==> src/rtl/ula_pkg.sv <==
// Shared select/mode constants and the per-bit X/Y term helpers for the 74181-style ALU.
// Optional signed-overflow output on ula_8bits is enabled by defining ULA_OVERFLOW_EN.
package ula_pkg;

    localparam logic [3:0] S_A       = 4'h0;
    localparam logic [3:0] S_OR      = 4'h1;
    localparam logic [3:0] S_OR_NB   = 4'h2;
    localparam logic [3:0] S_ONES    = 4'h3;
    localparam logic [3:0] S_A_P_ANB = 4'h4;
    localparam logic [3:0] S_OR_ANB  = 4'h5;
    localparam logic [3:0] S_SUB_M1  = 4'h6;
    localparam logic [3:0] S_ANB_M1  = 4'h7;
    localparam logic [3:0] S_A_P_AB  = 4'h8;
    localparam logic [3:0] S_ADD     = 4'h9;
    localparam logic [3:0] S_ONB_AB  = 4'hA;
    localparam logic [3:0] S_AB_M1   = 4'hB;
    localparam logic [3:0] S_DBL     = 4'hC;
    localparam logic [3:0] S_OR_P_A  = 4'hD;
    localparam logic [3:0] S_ONB_P_A = 4'hE;
    localparam logic [3:0] S_DEC     = 4'hF;

    localparam logic MODE_ARITH = 1'b0;
    localparam logic MODE_LOGIC = 1'b1;

    // X and Y are the two half-sum operands; logic mode is ~(X^Y), arithmetic mode is X+Y+c_in.
    function automatic logic [3:0] x_term(input logic [3:0] a, input logic [3:0] b,
                                          input logic [3:0] s);
        return a | (b & {4{s[0]}}) | (~b & {4{s[1]}});
    endfunction

    function automatic logic [3:0] y_term(input logic [3:0] a, input logic [3:0] b,
                                          input logic [3:0] s);
        return (a & ~b & {4{s[2]}}) | (a & b & {4{s[3]}});
    endfunction

endpackage

==> src/rtl/ula_4bits.sv <==
// Combinational 4-bit 74181-style slice with active-high data and carry.
import ula_pkg::*;

module ula_4bits (
    input  logic [3:0] a,
    input  logic [3:0] b,
    input  logic [3:0] s,
    input  logic       m,
    input  logic       c_in,
    output logic [3:0] f,
    output logic       c_out
);

    logic [3:0] x;
    logic [3:0] y;
    logic [4:0] sum;

    always_comb begin
        x   = x_term(a, b, s);
        y   = y_term(a, b, s);
        sum = {1'b0, x} + {1'b0, y} + {4'b0000, c_in};
        if (m == MODE_LOGIC) begin
            f     = ~(x ^ y);
            c_out = 1'b0;
        end else begin
            f     = sum[3:0];
            c_out = sum[4];
        end
    end

endmodule

==> src/rtl/ula_8bits.sv <==
// 8-bit 74181-style ALU: two ripple-carry slices with registered f, c_out and a_eq_b.
// Defining ULA_OVERFLOW_EN adds the registered signed-overflow output ovf.
import ula_pkg::*;

module ula_8bits (
    input  logic       clk,
    input  logic       rst,
    input  logic [7:0] a,
    input  logic [7:0] b,
    input  logic [3:0] s,
    input  logic       m,
    input  logic       c_in,
    output logic [7:0] f,
    output logic       c_out,
`ifdef ULA_OVERFLOW_EN
    output logic       ovf,
`endif
    output logic       a_eq_b
);

    logic [3:0] f_lo;
    logic [3:0] f_hi;
    logic       c_mid;
    logic       c_hi;
    logic [7:0] f_next;

    ula_4bits u_slice0 (
        .a     (a[3:0]),
        .b     (b[3:0]),
        .s     (s),
        .m     (m),
        .c_in  (c_in),
        .f     (f_lo),
        .c_out (c_mid)
    );

    ula_4bits u_slice1 (
        .a     (a[7:4]),
        .b     (b[7:4]),
        .s     (s),
        .m     (m),
        .c_in  (c_mid),
        .f     (f_hi),
        .c_out (c_hi)
    );

    assign f_next = {f_hi, f_lo};

`ifdef ULA_OVERFLOW_EN
    logic [3:0] x_hi;
    logic [3:0] y_hi;
    logic       ovf_next;

    // Sign bits of the two addends are recomputed here since the slice only exports f/c_out.
    always_comb begin
        x_hi     = x_term(a[7:4], b[7:4], s);
        y_hi     = y_term(a[7:4], b[7:4], s);
        ovf_next = (m == MODE_ARITH) && (x_hi[3] == y_hi[3]) && (f_next[7] != x_hi[3]);
    end

    always_ff @(posedge clk) begin
        if (rst) begin
            ovf <= 1'b0;
        end else begin
            ovf <= ovf_next;
        end
    end
`endif

    always_ff @(posedge clk) begin
        if (rst) begin
            f      <= '0;
            c_out  <= 1'b0;
            a_eq_b <= 1'b0;
        end else begin
            f      <= f_next;
            c_out  <= c_hi;
            a_eq_b <= (f_next == 8'hFF);
        end
    end

endmodule

==> config.mk <==
export PLATFORM = ihp-sg13g2
export DESIGN_NAME = ula_8bits
export DESIGN_NICKNAME = d
export VERILOG_FILES = /design/src/rtl/ula_pkg.sv /design/src/rtl/ula_4bits.sv /design/src/rtl/ula_8bits.sv
export SDC_FILE = /design/constraint.sdc
export NUM_CORES = 1
export LEC_CHECK = 0
export BUFFER_PORTS_ARGS = -buffer_cell sg13g2_buf_4
export CORE_MARGIN = 22
export CORE_UTILIZATION = 55
export CTS_CLUSTER_SIZE = 6
export DETAILED_ROUTE_END_ITERATION = 10
export PLACE_DENSITY_LB_ADDON = 0.15
export SLEW_MARGIN = 25
export SYNTH_ARGS = -nofsm -noshare
export SYNTH_HDL_FRONTEND = slang
export SYNTH_SLANG_ARGS = --single-unit
==> constraint.sdc <==
create_clock -name clk -period 3.5 [get_ports clk]
set_clock_uncertainty 0.2 [all_clocks]
set_input_delay 0.35 -clock clk [delete_from_list [all_inputs] [get_ports clk]]
set_output_delay 0.35 -clock clk [all_outputs]
set_load 0.01 [all_outputs]
==> results.md <==
* Synthesis-to-layout area growth at 25.2%
* Port bufs at 33
* Fin cells at 193
* Synth area leader: dfrbpq_1
* Post-CTS Setup Bufs at 0
* Synth Flop Type: dfrbpq_1
* Global placer's final weighted congestion at 0.566
* Simple-Gate Fraction of Synth Area at 29.8%
* Post-Syn Area per Cell at 14.4 um2
* Clock Sinks at 10
* Count of cell types in the netlist at 31
* RSZ-0062 raised after global routing: false
* Ys Warns at 1
* P per Cell Area at 122 nW/um2
* Required time of the critical path at 3320 ps
* WL/cell at 21.7 um
* Tapcells at 0
* Compound-Gate Fraction of Synth Area at 14.3%
* Total Wirelength at 4180 um
* Inst Count DP at 190
* Min-delay worst type: input port to flop
* Synth Cell Area at 2130 um2
* Setup TNS at 0 ps
* Synth cell count leaders: nor2_1 (18), a21oi_1 (10), dfrbpq_1 (10)
* Die area at 11300 um2
* XOR/XNOR Fraction of Synth Area at 3.41%
* Place WS at 1520 ps
* CTS Hold Buffers Added at 0
* Number of diodes at 0
* Clock Path Buffers at 2
* Setup-failing EPs final at 0
* Gr usage total at 5.33%
* Crit path arrival time at 1660 ps
* Top cell type's share of synthesized area at 23.0%
* Tcrit/Tclk final at 52.6%
* Core box area at 3740 um2
* Starting Density at 56.8%
* Critical path fanouts, max at 6
* Slew headroom at 91.9%
* Total CTS buffers at 3
* Final WS setup at 1660 ps
* 1st-pass router iterations at 4
* Worst vdd ir at 0.850 mV
* Starting DRC count in detailed routing at 53
* Fillers at 205
* Final Instance Area at 2670 um2
* Worst setup SP type: input port
* Synthesized flop and latch total at 10
* P_leak at 80.4 nW
* Ranking of synthesized cells by area: dfrbpq_1 (23%), mux4_1 (11%), mux2_2 (7.5%)
* Critical setup path kind: input port to flop
* Sequential area share after synthesis at 23.0%
* Layout cell share with drive strength beyond 1 at 23.8%
* CTS tree: done
* Largest family of logic cells by synthesized area: simple AND/OR/NAND/NOR gates
* Root buffer cell: buf_2
* Post-CTS sizing at 0
* Io pins at 34
* Row cnt at 16
* Via density at 6.24
* Vias in the first global route at 1178
* DIE HEIGHT at 106 um
* Gr ovfl total at 0
* Final period demand of the worst path at 1840 ps
* DRC viols at 0
* Max Cap Viol at 0
* Final antenna-violating net count at 0
* Largest net degree at the start of global routing at 9
* Max-fanout violation count at 0
* Max-slew violations at 0
* Mux cell area share after synthesis at 23.4%
* First-pass GRT wire length at 6830 um
* Crit. End Element: flop
* Slew @ Worst Pin at 203 ps
* Most frequent cell after synthesis: nor2_1
* F_max at 0.543 GHz
* Final layout net count at 219
* CTS clock-pin slew for the worst setup and hold paths at 50 ps
* Total power at 0.000326 W
* Dpl cell area at 2640 um2
* Hpwl dp at 3590 um
* Htree depth at 1
* Initial antenna violation count at 0
* Via count at 1204
* Hold Vio Cnt, Final at 0
* Outcome: finished clean
* Die Wd at 106 um
* Mapped Cells at 148
-- power breakdown --
| group | switching (W) | internal, W |
|---|---|---|
| logic | 0.0000542 | 0.0000644 |
| clock network | 0.0000206 | 0.0000170 |
| registers | 0.00000181 | 0.000168 |
-- metrics by stage --
| stage | hold slack [ps] | util, % |
|---|---|---|
| 6_report | 194 | 71.2 |
| 5_1_grt | 185 | 71.2 |
| 4_1_cts | 193 | 71.2 |
| 3_5_place_dp | 360 | 70.4 |
| 3_3_place_gp | 359 | 70.4 |
| 2_1_floorplan | 301 | - |
-- layout make-up --
class | count | area (um2) | share of cell area [%]
multi-input combinational | 123 | 1510 | 56.6
inverter | 7 | 38.1 | 1.43
tie | 10 | 72.6 | 2.72
clock buffer | 3 | 27.2 | 1.02
sequential | 10 | 490 | 18.4
timing repair buffer | 40 | 530 | 19.9
-- path summary, 6_finish.rpt --
kind                  start  endpoint  depth (start not counted)
worst max-delay path   s[1]    a_eq_b                          9
worst min-delay path    rst     c_out                          3
-- cell usage in the layout, fill, tap and decap left out, types with 3 or more instances in the layout --
cell      count
a21o_1        4
buf_1         7
nor4_1        6
nand3_1       3
or2_1         5
nor3_1        7
buf_4        33
tiehi        10
inv_1         7
buf_2         3
mux4_1        6
a22oi_1       3
mux2_1        6
nand2b_1      4
nand2_1       6
mux2_2        8
and2_1        3
o21ai_1       8
dfrbpq_1     10
nor2_1       18
xor2_1        3
and3_1        3
a221oi_1      4
a21oi_1      10
nor2b_1       8
-- routing by layer --
layer	wire (um)	part of all wire [%]	global-route usage [%]	vias up
Metal3	1840	44	7.90	26
Metal2	2230	53	14.3	544
Metal5	0	0	0	-
Metal1	-	-	-	634
Metal4	112	2.7	0	0
-- state kept, by name (all words and copies together), names as in the netlist --
name    cells
f           8
a_eq_b      1
c_out       1
-- cell families after synthesis --
| kind of cell | count (synthesis) |
|---|---|
| flip-flops | 10 |
| buffers and inverters | 14 |
| other | 1 |
| XOR/XNOR | 5 |
| multiplexers | 20 |
| AO/OA/AOI/OAI | 29 |
| AND/OR/NAND/NOR | 69 |
-- worst max-delay path: stages --
cell,delay (ps)
buf_4,70
buf_1,110
mux2_2,160
o21ai_1,140
nand3_1,200
a221oi_1,210
mux2_2,150
nand4_1,110
nor4_2,150
(Power assumes the default switching activity.)
